[config.mk]
export PLATFORM = asap7
export DESIGN_NAME = adder_tree_pipelined
export DESIGN_NICKNAME = d
export VERILOG_FILES = /design/src/rtl/adder_tree_pkg.sv /design/src/rtl/adder_tree_level.sv /design/src/rtl/adder_tree_pipelined.sv
export SDC_FILE = /design/constraint.sdc
export NUM_CORES = 1
export LEC_CHECK = 0
export BUFFER_PORTS_ARGS = -buffer_cell BUFx4_ASAP7_75t_R
export CAP_MARGIN = 5
export CORE_ASPECT_RATIO = 1.2
export CORE_UTILIZATION = 38
export CORNER = TC
export CTS_CLUSTER_DIAMETER = 50
export DETAILED_ROUTE_END_ITERATION = 16
export RECOVER_POWER = 50
export SLEW_MARGIN = 20
export SYNTH_ARGS = -nofsm -noshare
export SYNTH_HDL_FRONTEND = slang
export SYNTH_SLANG_ARGS = --single-unit
[constraint.sdc]
# times in ps, capacitances in fF
create_clock -name clk -period 750 [get_ports clk]
set_input_delay 150 -clock clk [delete_from_list [all_inputs] [get_ports clk]]
set_output_delay 150 -clock clk [all_outputs]
set_load 10 [all_outputs]
[src/rtl/adder_tree_pkg.sv]
// rtl/adder_tree_pkg.sv - sizing helpers shared by the pipelined adder tree
package adder_tree_pkg;

    // ceil(log2(v)) for v >= 1
    function automatic int clog2(input int v);
        int r;
        int x;
        r = 0;
        x = v - 1;
        while (x > 0) begin
            r = r + 1;
            x = x >> 1;
        end
        return r;
    endfunction

    // number of register levels needed to reduce n operands to one
    function automatic int levels_of(input int n);
        return clog2(n);
    endfunction

    // exact result width: one growth bit per level
    function automatic int out_width_of(input int n, input int w);
        return w + clog2(n);
    endfunction

    // operand count rounded up to the next power of two
    function automatic int padded_count(input int n);
        return 1 << clog2(n);
    endfunction

    // bit offset of level k inside the flattened tree bus (level 0 = padded operands)
    function automatic int level_offset(input int p, input int w, input int k);
        int off;
        off = 0;
        for (int j = 0; j < k; j++) begin
            off = off + (p >> j) * (w + j);
        end
        return off;
    endfunction

endpackage

[src/rtl/adder_tree_level.sv]
// rtl/adder_tree_level.sv - one registered pairwise-add level of the adder tree
module adder_tree_level #(
    parameter int IN_COUNT = 8,
    parameter int WIDTH    = 8,
    parameter int SIGNED   = 0
) (
    input  logic                                 clk,
    input  logic                                 reset,
    input  logic                                 adv,
    input  logic                                 in_valid,
    input  logic                                 in_last,
    input  logic [IN_COUNT*WIDTH-1:0]            in_data,
    output logic                                 out_valid,
    output logic                                 out_last,
    output logic [(IN_COUNT/2)*(WIDTH+1)-1:0]    out_data
);

    localparam int OUT_COUNT = IN_COUNT / 2;
    localparam int OW        = WIDTH + 1;

    logic [OUT_COUNT*OW-1:0] sum;

    for (genvar j = 0; j < OUT_COUNT; j++) begin : g_pair
        logic [WIDTH-1:0] a;
        logic [WIDTH-1:0] b;
        logic             sa;
        logic             sb;
        assign a  = in_data[(2*j)*WIDTH +: WIDTH];
        assign b  = in_data[(2*j+1)*WIDTH +: WIDTH];
        assign sa = (SIGNED != 0) && a[WIDTH-1];
        assign sb = (SIGNED != 0) && b[WIDTH-1];
        assign sum[j*OW +: OW] = {sa, a} + {sb, b};
    end

    // advance the level (data, valid, last) only when the whole pipe moves
    always_ff @(posedge clk or posedge reset) begin
        if (reset) begin
            out_valid <= 1'b0;
            out_last  <= 1'b0;
            out_data  <= '0;
        end else if (adv) begin
            out_valid <= in_valid;
            out_last  <= in_last;
            out_data  <= sum;
        end
    end

endmodule

[src/rtl/adder_tree_pipelined.sv]
// rtl/adder_tree_pipelined.sv - pipelined adder tree with global stall; ADDER_TREE_ACCUM_EN adds a frame accumulator
module adder_tree_pipelined
    import adder_tree_pkg::*;
#(
    parameter int N_INPUTS  = 8,
    parameter int IN_WIDTH  = 8,
    parameter int SIGNED    = 0,
    parameter int ACC_WIDTH = 24
) (
    input  logic                                          clk,
    input  logic                                          reset,
    input  logic                                          in_valid,
    output logic                                          in_ready,
    input  logic [N_INPUTS*IN_WIDTH-1:0]                  in_data,
    input  logic                                          in_last,
    output logic                                          out_valid,
    input  logic                                          out_ready,
`ifdef ADDER_TREE_ACCUM_EN
    output logic [ACC_WIDTH-1:0]                          out_sum
`else
    output logic [out_width_of(N_INPUTS, IN_WIDTH)-1:0]   out_sum
`endif
);

    localparam int LEVELS    = levels_of(N_INPUTS);
    localparam int OUT_WIDTH = out_width_of(N_INPUTS, IN_WIDTH);
    localparam int P         = padded_count(N_INPUTS);
    localparam int TREE_BITS = level_offset(P, IN_WIDTH, LEVELS + 1);
    localparam int LO_FINAL  = level_offset(P, IN_WIDTH, LEVELS);

    logic [TREE_BITS-1:0] tree;
    logic [LEVELS:0]      stage_valid;
    logic [LEVELS:0]      stage_last;
    logic                 adv;
    logic [OUT_WIDTH-1:0] tree_sum;

    assign adv      = !out_valid || out_ready;
    assign in_ready = adv;

    assign stage_valid[0] = in_valid;
    assign stage_last[0]  = in_last;

    // padding operands are hard zero so they never disturb a signed sum
    if (P > N_INPUTS) begin : g_pad
        assign tree[P*IN_WIDTH-1:0] = {{((P - N_INPUTS) * IN_WIDTH){1'b0}}, in_data};
    end else begin : g_nopad
        assign tree[P*IN_WIDTH-1:0] = in_data;
    end

    for (genvar k = 1; k <= LEVELS; k++) begin : g_level
        localparam int CNT    = P >> (k - 1);
        localparam int WI     = IN_WIDTH + k - 1;
        localparam int LO_IN  = level_offset(P, IN_WIDTH, k - 1);
        localparam int LO_OUT = level_offset(P, IN_WIDTH, k);
        adder_tree_level #(
            .IN_COUNT (CNT),
            .WIDTH    (WI),
            .SIGNED   (SIGNED)
        ) u_level (
            .clk       (clk),
            .reset     (reset),
            .adv       (adv),
            .in_valid  (stage_valid[k-1]),
            .in_last   (stage_last[k-1]),
            .in_data   (tree[LO_IN +: CNT*WI]),
            .out_valid (stage_valid[k]),
            .out_last  (stage_last[k]),
            .out_data  (tree[LO_OUT +: (CNT/2)*(WI+1)])
        );
    end

    assign tree_sum = tree[LO_FINAL +: OUT_WIDTH];

`ifdef ADDER_TREE_ACCUM_EN
    logic [ACC_WIDTH-1:0] acc;
    logic [ACC_WIDTH-1:0] beat_ext;
    logic                 beat_sign;

    assign beat_sign = (SIGNED != 0) && tree_sum[OUT_WIDTH-1];
    assign beat_ext  = {{(ACC_WIDTH - OUT_WIDTH){beat_sign}}, tree_sum};

    // fold each tree beat into acc; only the last beat of a frame is presented downstream
    always_ff @(posedge clk or posedge reset) begin
        if (reset) begin
            acc       <= '0;
            out_sum   <= '0;
            out_valid <= 1'b0;
        end else if (adv) begin
            if (stage_valid[LEVELS]) begin
                if (stage_last[LEVELS]) begin
                    out_sum   <= acc + beat_ext;
                    out_valid <= 1'b1;
                    acc       <= '0;
                end else begin
                    acc       <= acc + beat_ext;
                    out_valid <= 1'b0;
                end
            end else begin
                out_valid <= 1'b0;
            end
        end
    end
`else
    logic unused_last;
    localparam int unused_acc_width = ACC_WIDTH;

    assign unused_last = stage_last[LEVELS];
    assign out_valid   = stage_valid[LEVELS];
    assign out_sum     = tree_sum;
`endif

endmodule

==> impl_summary.md, run 1 <==
Cells and area
The final non-filler cell total is 827. The cell area after layout is 96.08 µm². Of the cells placed in the final design, the portion with a size suffix greater than 1 is 0.4655. The number of nets in the layout is 786. The number of diodes added for antenna fixing is 0. The layout filler cell count is 1103.

The area growth from synthesis to layout is 19.06%.

Yosys
The cell area that synthesis handed to floorplanning was 80.70 µm². Each instance of the synthesized netlist takes up on average 0.1436 µm². The distinct cell type count after synthesis is 37. The number of warnings reported in the yosys synthesis log is 1. The share of synthesized area in the top cell type comes to 0.3288. In the synthesized netlist, the cells that appear most often are DFFASRHQNx1, AO21x1, XNOR2x2. Synthesis produced a netlist whose cell count is 562. The most used flip-flop cell after synthesis is DFFASRHQNx1.

Ranked by total cell area, the synthesized netlist is headed by DFFASRHQNx1, XNOR2x2, XOR2x2. The number of storage elements in the synthesis netlist is 70. The async set or reset register ratio after synthesis is 1.000. The sequential area share after synthesis is 0.3288. The cell taking the most area after synthesis is DFFASRHQNx1. The library cell with the highest instance count after synthesis is DFFASRHQNx1.

Setup path
Measured in cells, the most critical reg-to-reg path has a length of 6. The worst setup path is launched from an input pin. The setup check on the worst reg-to-reg path leaves a slack of 402 ps.

The worst setup path is captured at an output port. The startpoint of the worst register-to-register path is g_level[3].u_level.out_valid. The worst register-to-register path ends at g_level[1].u_level.out_data[26]. Data arrives at the worst endpoint at 304 ps. The data required time of the critical path is 600 ps. The maximum fanout count along the critical path is 38. The critical path in this run is classified as in2out.

Pwr
The analysis attributes to cell leakage a power of 63.06 nW. The power per unit of standard cell area is 8009 nW/µm². The overall power is 0.7695 mW. VDD sags by at most 0.002073 V.

STA
The final worst hold slack is 54.61 ps. Setup repair after global routing left no endpoint under its margin. The count of final hold-check violations is 0. The smallest clock period supported by the final layout is computed as 454.1 ps.

For this run, the top clock speed supported by timing is 2202 MHz. The final max-slew violation count is 62. Across the routed clock network, the largest skew measured is 3.821 ps.

The summed negative setup slack over all endpoints is 0 ps. Of the available clock period, the critical path in the final layout requires 0.6054. In this run the tightest slew margin relative to its limit is -0.02736. For the pin with the worst max-slew slack, the measured transition is 328.8 ps. The final-report setup violation count is 0.

Clocking
The number of setup buffers added after CTS is 0. At the later pin of the worst-skew pair, clock insertion delay measures 63 ps. The number of instances resized during post-cts repair is 0. The maximum clock path buffer count is 2. The CTS tree is done.

The H-tree depth is 3. After clock tree synthesis, the clock-pin slew on the worst setup and hold paths is 23 ps. TritonCTS created 9 clock buffers. The root buffer cell is BUFx4. The tree built by TritonCTS fans out to 70 sinks. Buffers inserted to repair hold after CTS numbered 0.

Placed design
The number of cells in the design after placement is 811. The final weighted congestion in routability-driven placement is 0.5683. Input and output buffers added on the ports amount to 80. The area after detailed placement is 94.16 µm². Once detailed placement completed, the half-perimeter wirelength came to 1.099 mm.

Floorplan
The floorplan has 58 rows. The core area is 207.2 µm². The width of the die is 15.30 µm. The I/O pin count is 82. The starting utilization of the core area is 0.3895. The chip height is 17.96 µm. The die area is 274.9 µm².

Worst hold path
The hold path startpoint is g_level[2].u_level.out_valid. The terminating pin of the worst hold path is g_level[3].u_level.out_valid. The class of the most critical hold timing path is reg2reg. Counting instances, the worst hold path has a depth of 1.

Routing
In the routed design, unresolved DRC markers number 0. The final layout contains routed wiring with a total length of 1.454 mm. The detailed-route wire length per cell is 1.758 µm.

Once detail routing completed, the nets flagged for antenna violations numbered 0. For this block, the initial DRC count from the detailed router was 153. Before antenna repair, the detailed router went through 4 iterations. Detailed routing inserted a total of 5496 vias. After detailed routing, the number of vias per cell comes to 6.646.

Global route
The first global-routing pass estimated 2.419 mm of wire. The global-route total usage across every layer is 0.06665. Entering global routing, the biggest net connects 71 pins. The total congestion overflow is 0.

The via count of the first global-routing pass is 5388.

Outcome
The checks that failed: slew limit. The flow ran to the end, but the final reports show violations.

Flow run
The number of max-capacitance violations reported is 0.
[worst max-delay path: stages]
cell,delay (ps)
BUFx4,20
NOR2x1,15
INVx3,49
BUFx4,60
[per-stage QoR]
stage,util,setup WS [ps]
6_report,0.4638,295.9
5_1_grt,0.4638,288.5
4_1_cts,0.4643,296.8
3_5_place_dp,0.4545,297.1
3_3_place_gp,0.4545,299.1
2_1_floorplan,-,312.4
[state kept, by name (all words and copies together), names as in the netlist]
register / count
g_level.u_level.out_data: 67
g_level.u_level.out_valid: 3
[layout make-up]
class / instances / area (µm²) / share of cell area
tie cells: 70 / 3.062 / 0.03187
flip-flops and latches: 70 / 26.54 / 0.2762
clock buffers: 15 / 1.954 / 0.02033
clock inverters: 1 / 0.07290 / 0.0007587
well taps: 116 / 3.383 / 0.03520
inverters: 41 / 1.823 / 0.01897
multi-input cells: 431 / 50.86 / 0.5293
repair buffers: 83 / 8.398 / 0.08741
[power by group]
| part | switching, mW | internal [mW] |
|---|---|---|
| clock network | 0.0382 | 0.0488 |
| logic | 0.201 | 0.256 |
| registers | 0.0564 | 0.169 |
| total | 0.295 | 0.474 |
[worst max path at each step]
stage	start	to	slack (ps)	cells after the start
after global placement	out_ready	in_ready	299	4
after CTS	out_ready	in_ready	297	4
final	out_ready	in_ready	296	4
after global routing	out_ready	in_ready	288	4
after detailed placement	out_ready	in_ready	297	4
after floorplan	out_ready	in_ready	312	4
[cells by family after synthesis]
group                    count (synthesis)  synth area share
AO/OA/AOI/OAI                          147            0.2123
XOR/XNOR                                79            0.1570
adder cells (fa/ha/maj)                 46           0.08473
buffers and inverters                   60           0.03975
flip-flops                              70            0.3288
other                                    1         0.0005420
AND/OR/NAND/NOR                        159            0.1769
[per-layer routing]
| metal | wire length, µm | share of wire | global-route usage |
|---|---|---|---|
| M2 | 552 | 0.38 | 0.1418 |
| M7 | 0 | 0 | 0 |
| M5 | 106 | 0.073 | 0.03647 |
| M3 | 721 | 0.50 | 0.1338 |
| M4 | 73 | 0.050 | 0.01562 |
| M6 | 0 | 0 | 0 |
[cells in the final DEF, fill, tap and decap left out, drive strengths merged]
| cell type | n |
|---|---|
| OR3 | 8 |
| NOR2 | 38 |
| BUF | 98 |
| DFFASRHQN | 70 |
| AO22 | 7 |
| AOI22 | 1 |
| AO31 | 1 |
| OAI22 | 2 |
| OAI21 | 5 |
| OA31 | 2 |
| AOI21 | 5 |
| OA211 | 13 |
| AOI211 | 3 |
| MAJ | 35 |
| NAND3 | 2 |
| INV | 42 |
| NAND2 | 40 |
| AND2 | 30 |
| OA222 | 4 |
| AO21 | 44 |
| AND3 | 7 |
| XNOR2 | 42 |
| OA21 | 34 |
| AND4 | 7 |
| TIEHI | 70 |
| FA | 11 |
| AND5 | 2 |
| AO221 | 19 |
| AO32 | 1 |
| OR2 | 25 |
| OA22 | 5 |
| OA221 | 1 |
| XOR2 | 37 |
Power figures use the tool's default switching activity.
==> run 2: changes to the inputs <==
Settings changed: ABC_AREA set to 1.
Clock period 750 ps to 460 ps, I/O delays scaled along.
==> impl_summary.md, run 2 <==
Cells and area
Leading registers by flop count: g_level.u_level.out_data x67, g_level.u_level.out_valid x3 (unchanged). The total area of sequential cells is 26.54 µm² (unchanged). The most frequent standard cell in the layout excluding fill and tap cells is BUFx4 (unchanged). Commonest cells after routing, fill and taps aside: BUFx4, INVx1, NAND2x1 (was BUFx4, DFFASRHQNx1, TIEHIx1, AO21x1, XNOR2x2).

The register with the most flip-flops is g_level.u_level.out_data (unchanged). The layout filler cell count is 1142 (was 1103). The multi-input combinational cell area is 51.77 µm² (was 50.86 µm²). The layout cell share with drive strength beyond 1 is 0.3132 (was 0.4655).

The final non-filler cell total is 913 (was 827). The area added between synthesis and finish came to 18.33% (was 19.06%). The number of diodes added for antenna fixing came to 0 (unchanged). The number of nets in the layout is 870 (was 786).

The flip-flop count of the largest register, all copies and words added is 67 (unchanged).

Setup path
The type of element launching the critical path is a flop (was input pin). The worst-path cell with the longest stage delay is BUFx2 (was BUFx4). The data required time of the critical path came to 508 ps (was 600 ps). The logic depth of the worst register-to-register path came to 4 (was 6). The buffering stage count on the worst path with inverters included is 1 (was 3). The start-to-end type of the worst setup path is reg2reg (was in2out). The worst reg-to-reg setup slack is 124 ps (was 402 ps). The arrival time of the worst setup path is 383 ps (was 304 ps). The kind of cell adding the most delay to the critical path was buffers and inverters (unchanged). The capturing element type of the critical path is a flop (was output port).

Critical path, cell by cell: NOR2x1 -> BUFx2 -> AND2x2 -> AO21x1 (was BUFx4 -> NOR2x1 -> INVx3 -> BUFx4). The largest stage delay on the critical path is 136 ps (was 60 ps). The capture instance of the worst register-to-register path is g_level[1].u_level.out_data[14] (was g_level[1].u_level.out_data[26]). The worst setup path startpoint is g_level[3].u_level.out_valid (was out_ready). The maximum fanout count along the critical path was 64 (was 38). The startpoint of the worst register-to-register path is g_level[3].u_level.out_valid (unchanged).

Yosys
The mean post-synth cell area was 0.1309 µm² (was 0.1436 µm²). The sequential area share after synthesis came to 0.3162 (was 0.3288). The number of storage elements in the synthesis netlist is 70 (unchanged). The number of warnings reported in the yosys synthesis log is 1 (unchanged).

The area share of and/or/nand/nor cells after synthesis is 0.2434 (was 0.1769). The async set or reset register ratio after synthesis came to 1.000 (unchanged). The cell taking the most area after synthesis is DFFASRHQNx1 (unchanged). The post-synthesis share of cell area spent on xor and xnor gates is 0.1119 (was 0.1570). Top area cells in the synthesized netlist: DFFASRHQNx1, NAND2x1, OAI21x1 (was DFFASRHQNx1, XNOR2x2, XOR2x2). The share of the synthesized area in the top cell type is 0.3162 (was 0.3288).

The distinct cell type count after synthesis came to 36 (was 37). The post-synthesis instance total came to 641 (was 562). The share of the synthesized area in compound gates (AO/OA/AOI/OAI) was 0.2224 (was 0.2123).

Top post-synthesis cells by count: INVx1, NAND2x1, DFFASRHQNx1, NOR2x1, OAI21x1 (was DFFASRHQNx1, AO21x1, XNOR2x2). The cell area after technology mapping came to 83.92 µm² (was 80.70 µm²). The synthesized-area fraction occupied by adder cells came to 0.03926 (was 0.08473). The main combinational cell family by area after synthesis is simple AND/OR/NAND/NOR gates (was compound AO/OA/AOI/OAI gates). The library cell with the highest instance count after synthesis is INVx1 (was DFFASRHQNx1). The most used flip-flop cell after synthesis is DFFASRHQNx1 (unchanged).

Clocking
The number of instances resized during post-cts repair is 0 (unchanged). The H-tree depth came to 3 (unchanged). The count of hold-fix buffers inserted at cts is 0 (unchanged). The clock network latency to the later pin of the worst-skew pair was 65 ps (was 63 ps). The maximum clock path buffer count came to 2 (unchanged). The clock buffer count from CTS is 9 (unchanged).

The number of buffers inserted to repair setup after CTS is 0 (unchanged). The root buffer cell is BUFx4 (unchanged). The clock-pin slew on the worst setup and hold paths is 26 ps (was 23 ps). The clock net sink count is 70 (unchanged). The CTS tree was done (unchanged).

STA
The final setup skew was 4.120 ps (was 3.821 ps). The final-report setup violation count was 0 (unchanged). The peak clock frequency supported by timing is 2979 MHz. The final max-slew violation count was 0 (was 62). Setup repair after global routing missed its margin: no (unchanged). The count of final hold-check violations came to 0 (unchanged). The final worst hold slack is 51.35 ps (was 54.61 ps).

The final critical-path required period is 335.6 ps. The relative max-transition margin is 0.04356 (was -0.02736). The summed negative setup slack over all endpoints came to 0 ps (unchanged). The actual slew at the worst max-slew pin is 306.1 ps (was 328.8 ps).

The share of the clock period used by the worst path after layout is 0.7297.

Global route
The first-pass GRT wire length is 2.411 mm (was 2.419 mm). The total congestion overflow is 0 (unchanged). The global-route total usage across every layer came to 0.06307 (was 0.06665). The pin count of the biggest net entering global routing came to 65 (was 71). The via count of the first global-routing pass is 5474 (was 5388).

Placed design
The number of cells in the design after placement is 897 (was 811). The detailed placer's ending HPWL is 1.145 mm (was 1.099 mm). The number of input and output port buffers inserted is 80 (unchanged). The final weighted congestion in routability-driven placement came to 0.5439 (was 0.5683).

Pwr
The part of the power in the clock network is 0.096 (was 0.113). The cell internal power dissipation is 0.7204 mW (was 0.4741 mW). The portion of total power attributed to sequential cells is 0.262 (was 0.294). The leakage dissipation is 64.38 nW (was 63.06 nW). The overall power was 1.353 mW (was 0.7695 mW). The power per unit of standard cell area was 13620 nW/µm² (was 8009 nW/µm²). The switching part of the total power came to 0.4675 (was 0.3838).

The maximum resistive drop on vdd was 0.003289 V (was 0.002073 V). The power spent charging and discharging nets is 0.6324 mW (was 0.2953 mW). The relative contribution of combinational cells to total power is 0.642 (was 0.593).

Floorplan
The die area is 284.5 µm² (was 274.9 µm²). The starting utilization of the core area is 0.3902 (was 0.3895). The number of rows in the core area is 59 (was 58).

The core area came to 215.1 µm² (was 207.2 µm²). The width of the die is 15.57 µm (was 15.30 µm). The chip height is 18.28 µm (was 17.96 µm). The I/O pin count is 82 (unchanged).

Routing
The mean number of vias per cell came to 6.000 (was 6.646). The violation count after the first detailed-route iteration is 84 (was 153). The total vias in the final route is 5478 (was 5496).

The detailed-route wire length per cell was 1.550 µm (was 1.758 µm). The number of iterations in the first detailed-routing pass came to 3 (was 4). The wire length reported by the detailed router is 1.415 mm (was 1.454 mm). The residual DRC count came to 0 (unchanged). The remaining number of nets flagged by the antenna check after routing was 0 (unchanged).

Outcome
Status: finished, final reports clean (was complete, but fails checks).

Worst hold path
The hold path depth came to 3 (was 1). The hold path startpoint is in_data[40] (was g_level[2].u_level.out_valid). The class of the most critical hold timing path was in2reg (was reg2reg).

The terminating pin of the worst hold path was g_level[1].u_level.out_data[18] (was g_level[3].u_level.out_valid).

Flow run
The number of max-capacitance violations reported is 0 (unchanged).
-- run 2: logic make-up after synthesis --
family / after synthesis
AND/OR/NAND/NOR: 222
other: 1
buffers and inverters: 104
adder cells (fa/ha/maj): 19
AO/OA/AOI/OAI: 167
XOR/XNOR: 58
flip-flops: 70
-- run 2: how the worst max path moves through the flow --
stage	slack, ps	to	depth (start not counted)
after floorplan	143	g_level[1].u_level.out_data[14]	8
after global placement	94	g_level[1].u_level.out_data[14]	9
after detailed placement	91	g_level[1].u_level.out_data[14]	9
after CTS	132	in_ready	3
after global routing	118	g_level[1].u_level.out_data[14]	4
final	124	g_level[1].u_level.out_data[14]	4
-- run 2: tightest hold or removal path, cell delays in order --
cell     delay, ps
BUFx4           23
NOR2x1          10
OAI22x1          8
-- run 2: layout make-up --
cell class | count | share of cell area
Multi-Input combinational cell | 466 | 0.5214
Sequential cell | 70 | 0.2672
Timing Repair Buffer | 85 | 0.08618
Inverter | 88 | 0.03994
Tap cell | 118 | 0.03465
Tie cell | 70 | 0.03083
Clock buffer | 10 | 0.01131
Clock inverter | 6 | 0.008516
-- run 2: routing by layer --
metal | part of all wire | wire length, µm | vias to the layer above | GRT usage
M4 | 0.051 | 72 | 59 | 0.01778
M5 | 0.047 | 67 | 0 | 0.02408
M6 | 0 | 0 | 0 | 0
M3 | 0.51 | 727 | 155 | 0.1301
M1 | - | - | 2227 | -
M2 | 0.39 | 548 | 3037 | 0.1360
M7 | 0 | 0 | - | 0
-- run 2: through the flow --
step	area [µm²]	worst slack [ps]	utilization
global placement	97.57	94.27	0.4537
finish	99.30	124.4	0.4618
CTS	99.54	131.9	0.4628
detailed placement	97.57	90.86	0.4537
global route	99.30	118.4	0.4618
floorplan	86.94	142.6	-
-- run 2: power by group through the flow --
stage               clock [mW]  sequential [mW]  combinational, mW
detailed placement           0            0.361              0.873
floorplan                    0            0.351              0.775
finish                   0.130            0.355              0.869
CTS                      0.132            0.355              0.875
global placement             0            0.360              0.867
global route             0.139            0.360              0.913
==> run 3: changes to the inputs <==
Clock period 460 ps to 335 ps, I/O delays scaled along.
==> impl_summary.md, run 3 (synthesized netlist as in run 2, its figures left out) <==
Clocking
The H-tree depth is 3 (unchanged). The number of instances resized during post-cts repair is 0 (unchanged). The maximum clock path buffer count is 2 (unchanged).

The clock network latency to the later pin of the worst-skew pair came to 64 ps (was 65 ps). The CTS tree is done (unchanged). The root buffer cell is BUFx4 (unchanged). The clock buffer count from CTS was 9 (unchanged). The count of hold-fix buffers inserted at cts is 0 (unchanged). The clock net sink count came to 70 (unchanged). The number of buffers inserted to repair setup after CTS is 0 (unchanged). The clock-pin slew on the worst setup and hold paths came to 24 ps (was 26 ps).

Cells and area
Leading registers by flop count: g_level.u_level.out_data x67, g_level.u_level.out_valid x3 (unchanged). The layout cell share with drive strength beyond 1 is 0.3166 (was 0.3132). The area added between synthesis and finish is 18.33% (unchanged). The cell area after layout came to 99.30 µm² (unchanged). The number of diodes added for antenna fixing came to 0 (unchanged). The final non-filler cell total was 917 (was 913).

The most frequent standard cell in the layout excluding fill and tap cells is BUFx4 (unchanged). The utilization of the core after routing is 0.4618 (unchanged). Commonest cells after routing, fill and taps aside: BUFx4, INVx1, NAND2x1 (unchanged). The flip-flop count of the largest register, all copies and words added was 67 (unchanged).

The register with the most flip-flops is g_level.u_level.out_data (unchanged). The number of nets in the layout is 874 (was 870).

Routing
The remaining number of nets flagged by the antenna check after routing was 0 (unchanged). The residual DRC count is 0 (unchanged). The number of iterations in the first detailed-routing pass was 3 (unchanged).

The total vias in the final route is 5508 (was 5478). The wire length reported by the detailed router is 1.419 mm (was 1.415 mm). The mean number of vias per cell is 6.007 (was 6.000). The detailed-route wire length per cell is 1.547 µm (was 1.550 µm). The violation count after the first detailed-route iteration is 123 (was 84).

Pwr
The leakage dissipation is 64.59 nW (was 64.38 nW). The maximum resistive drop on vdd is 0.004023 V (was 0.003289 V). The power per unit of standard cell area is 18560 nW/µm² (was 13620 nW/µm²). The overall power is 1.843 mW (was 1.353 mW).

Global route
The first-pass GRT wire length is 2.420 mm (was 2.411 mm). The routing usage on M3 is 0.1293 (was 0.1301). The M2 routing resource usage after global routing is 0.1377 (was 0.1360). The busiest layer in global routing was M2 (unchanged).

The global-route total usage across every layer is 0.06351 (was 0.06307). The total congestion overflow is 0 (unchanged). The pin count of the biggest net entering global routing is 49 (was 65). The global routing M4 resource utilization is 0.01543 (was 0.01778). The via count of the first global-routing pass is 5552 (was 5474).

STA
The final max-slew violation count came to 0 (unchanged). The final setup slack of the worst path is 29.70 ps (was 124.4 ps). The count of final hold-check violations is 0 (unchanged). The final critical-path required period is 305.3 ps (was 335.6 ps). The relative max-transition margin is 0.2847 (was 0.04356). Setup repair after global routing missed its margin: no (unchanged). The actual slew at the worst max-slew pin was 228.9 ps (was 306.1 ps). The final setup skew is 4.474 ps (was 4.120 ps). The final worst hold slack is 27.07 ps (was 51.35 ps). The share of the clock period used by the worst path after layout came to 0.9113 (was 0.7297).

The final-report setup violation count came to 0 (unchanged). The peak clock frequency supported by timing came to 3276 MHz (was 2979 MHz). The summed negative setup slack over all endpoints is 0 ps (unchanged).

Placed design
The area after detailed placement was 97.98 µm² (was 97.57 µm²). The detailed placer's ending HPWL is 1.141 mm (was 1.145 mm). The worst setup slack before clock tree synthesis is 1.715 ps (was 90.86 ps). The final weighted congestion in routability-driven placement came to 0.5237 (was 0.5439). The number of cells in the design after placement is 901 (was 897). The number of input and output port buffers inserted came to 80 (unchanged).

Floorplan
The I/O pin count came to 82 (unchanged). The chip height was 18.28 µm (unchanged). The width of the die is 15.57 µm (unchanged). The number of rows in the core area is 59 (unchanged).

The core area came to 215.1 µm² (unchanged). The die area came to 284.5 µm² (unchanged). The starting utilization of the core area is 0.3902 (unchanged).

Setup path
The kind of cell adding the most delay to the critical path is adder cells (was buffers and inverters). The buffering stage count on the worst path with inverters included is 1 (unchanged). The start-to-end type of the worst setup path is reg2reg (unchanged).

The largest stage delay on the critical path is 73 ps (was 136 ps). The maximum fanout count along the critical path came to 3 (was 64). The data required time of the critical path is 376 ps (was 508 ps). The type of element launching the critical path is a flop (unchanged). Critical path, cell by cell: NOR2x1 -> FAx1 -> INVx1 -> FAx1 -> NOR2x1 -> OAI21x1 -> XOR2x1 -> OAI21x1 (was NOR2x1 -> BUFx2 -> AND2x2 -> AO21x1). The worst-path cell with the longest stage delay is DFFASRHQNx1 (was BUFx2). The worst reg-to-reg setup slack is 30 ps (was 124 ps). The arrival time of the worst setup path was 346 ps (was 383 ps).

The capturing element type of the critical path is a flop (unchanged).

Worst hold path
The class of the most critical hold timing path is in2reg (unchanged).

Flow run
The number of max-capacitance violations reported was 0 (unchanged).

Outcome
Status: finished, final reports clean (unchanged).
[run 3: cell count changes in the layout (fill, tap and decap cells not counted)]
cell          previous run  this run
BUFx2                    3         5
BUFx8                    0         1
INVx6                    2         0
INVx5                    2         0
BUFx10                   1         0
INVx3                    1         3
INVx4                    1         3
BUFx6f                   0         1
BUFx3                    2         4
CKINVDCx5p33             1         0
[run 3: path summary, 6_finish.rpt]
path | start | end | depth (start not counted)
worst max register to register | g_level[1].u_level.out_data[27] | g_level[2].u_level.out_data[17] | 8
max in group asynchronous | reset | g_level[1].u_level.out_data[4] | 3
min in group asynchronous | reset | g_level[1].u_level.out_data[35] | 2
worst max-delay path | g_level[1].u_level.out_data[27] | g_level[2].u_level.out_data[17] | 8
worst min register to register | g_level[2].u_level.out_valid | g_level[3].u_level.out_valid | 1
worst min-delay path | in_data[24] | g_level[1].u_level.out_data[9] | 3
[run 3: area by class of cell]
| type | count | area [µm²] |
|---|---|---|
| Tie cell | 70 | 3.062 |
| Timing Repair Buffer | 89 | 8.952 |
| Clock buffer | 11 | 1.166 |
| Fill cell | 1143 | 115.8 |
| Clock inverter | 5 | 0.4082 |
| Inverter | 88 | 3.966 |
| Sequential cell | 70 | 26.54 |
| Tap cell | 118 | 3.441 |
| Multi-Input combinational cell | 466 | 51.77 |
[run 3: worst register-to-register path, stage delays in order, from the launching register on]
cell,delay (ps)
DFFASRHQNx1,73
NOR2x1,22
FAx1,35
INVx1,26
FAx1,48
NOR2x1,28
OAI21x1,21
XOR2x1,15
OAI21x1,15
[run 3: per-layer routing]
layer	vias up	wire length (µm)
M7	-	0
M6	0	0
M5	0	71
M4	63	72
M3	164	726
M2	3042	548
M1	2239	-
[run 3: where the power goes]
part           switching (mW)  internal [mW]  total (mW)
Sequential             0.0963          0.391       0.487
Clock                  0.0931         0.0677       0.161
Combinational           0.670          0.525        1.19
Total                   0.859          0.984        1.84
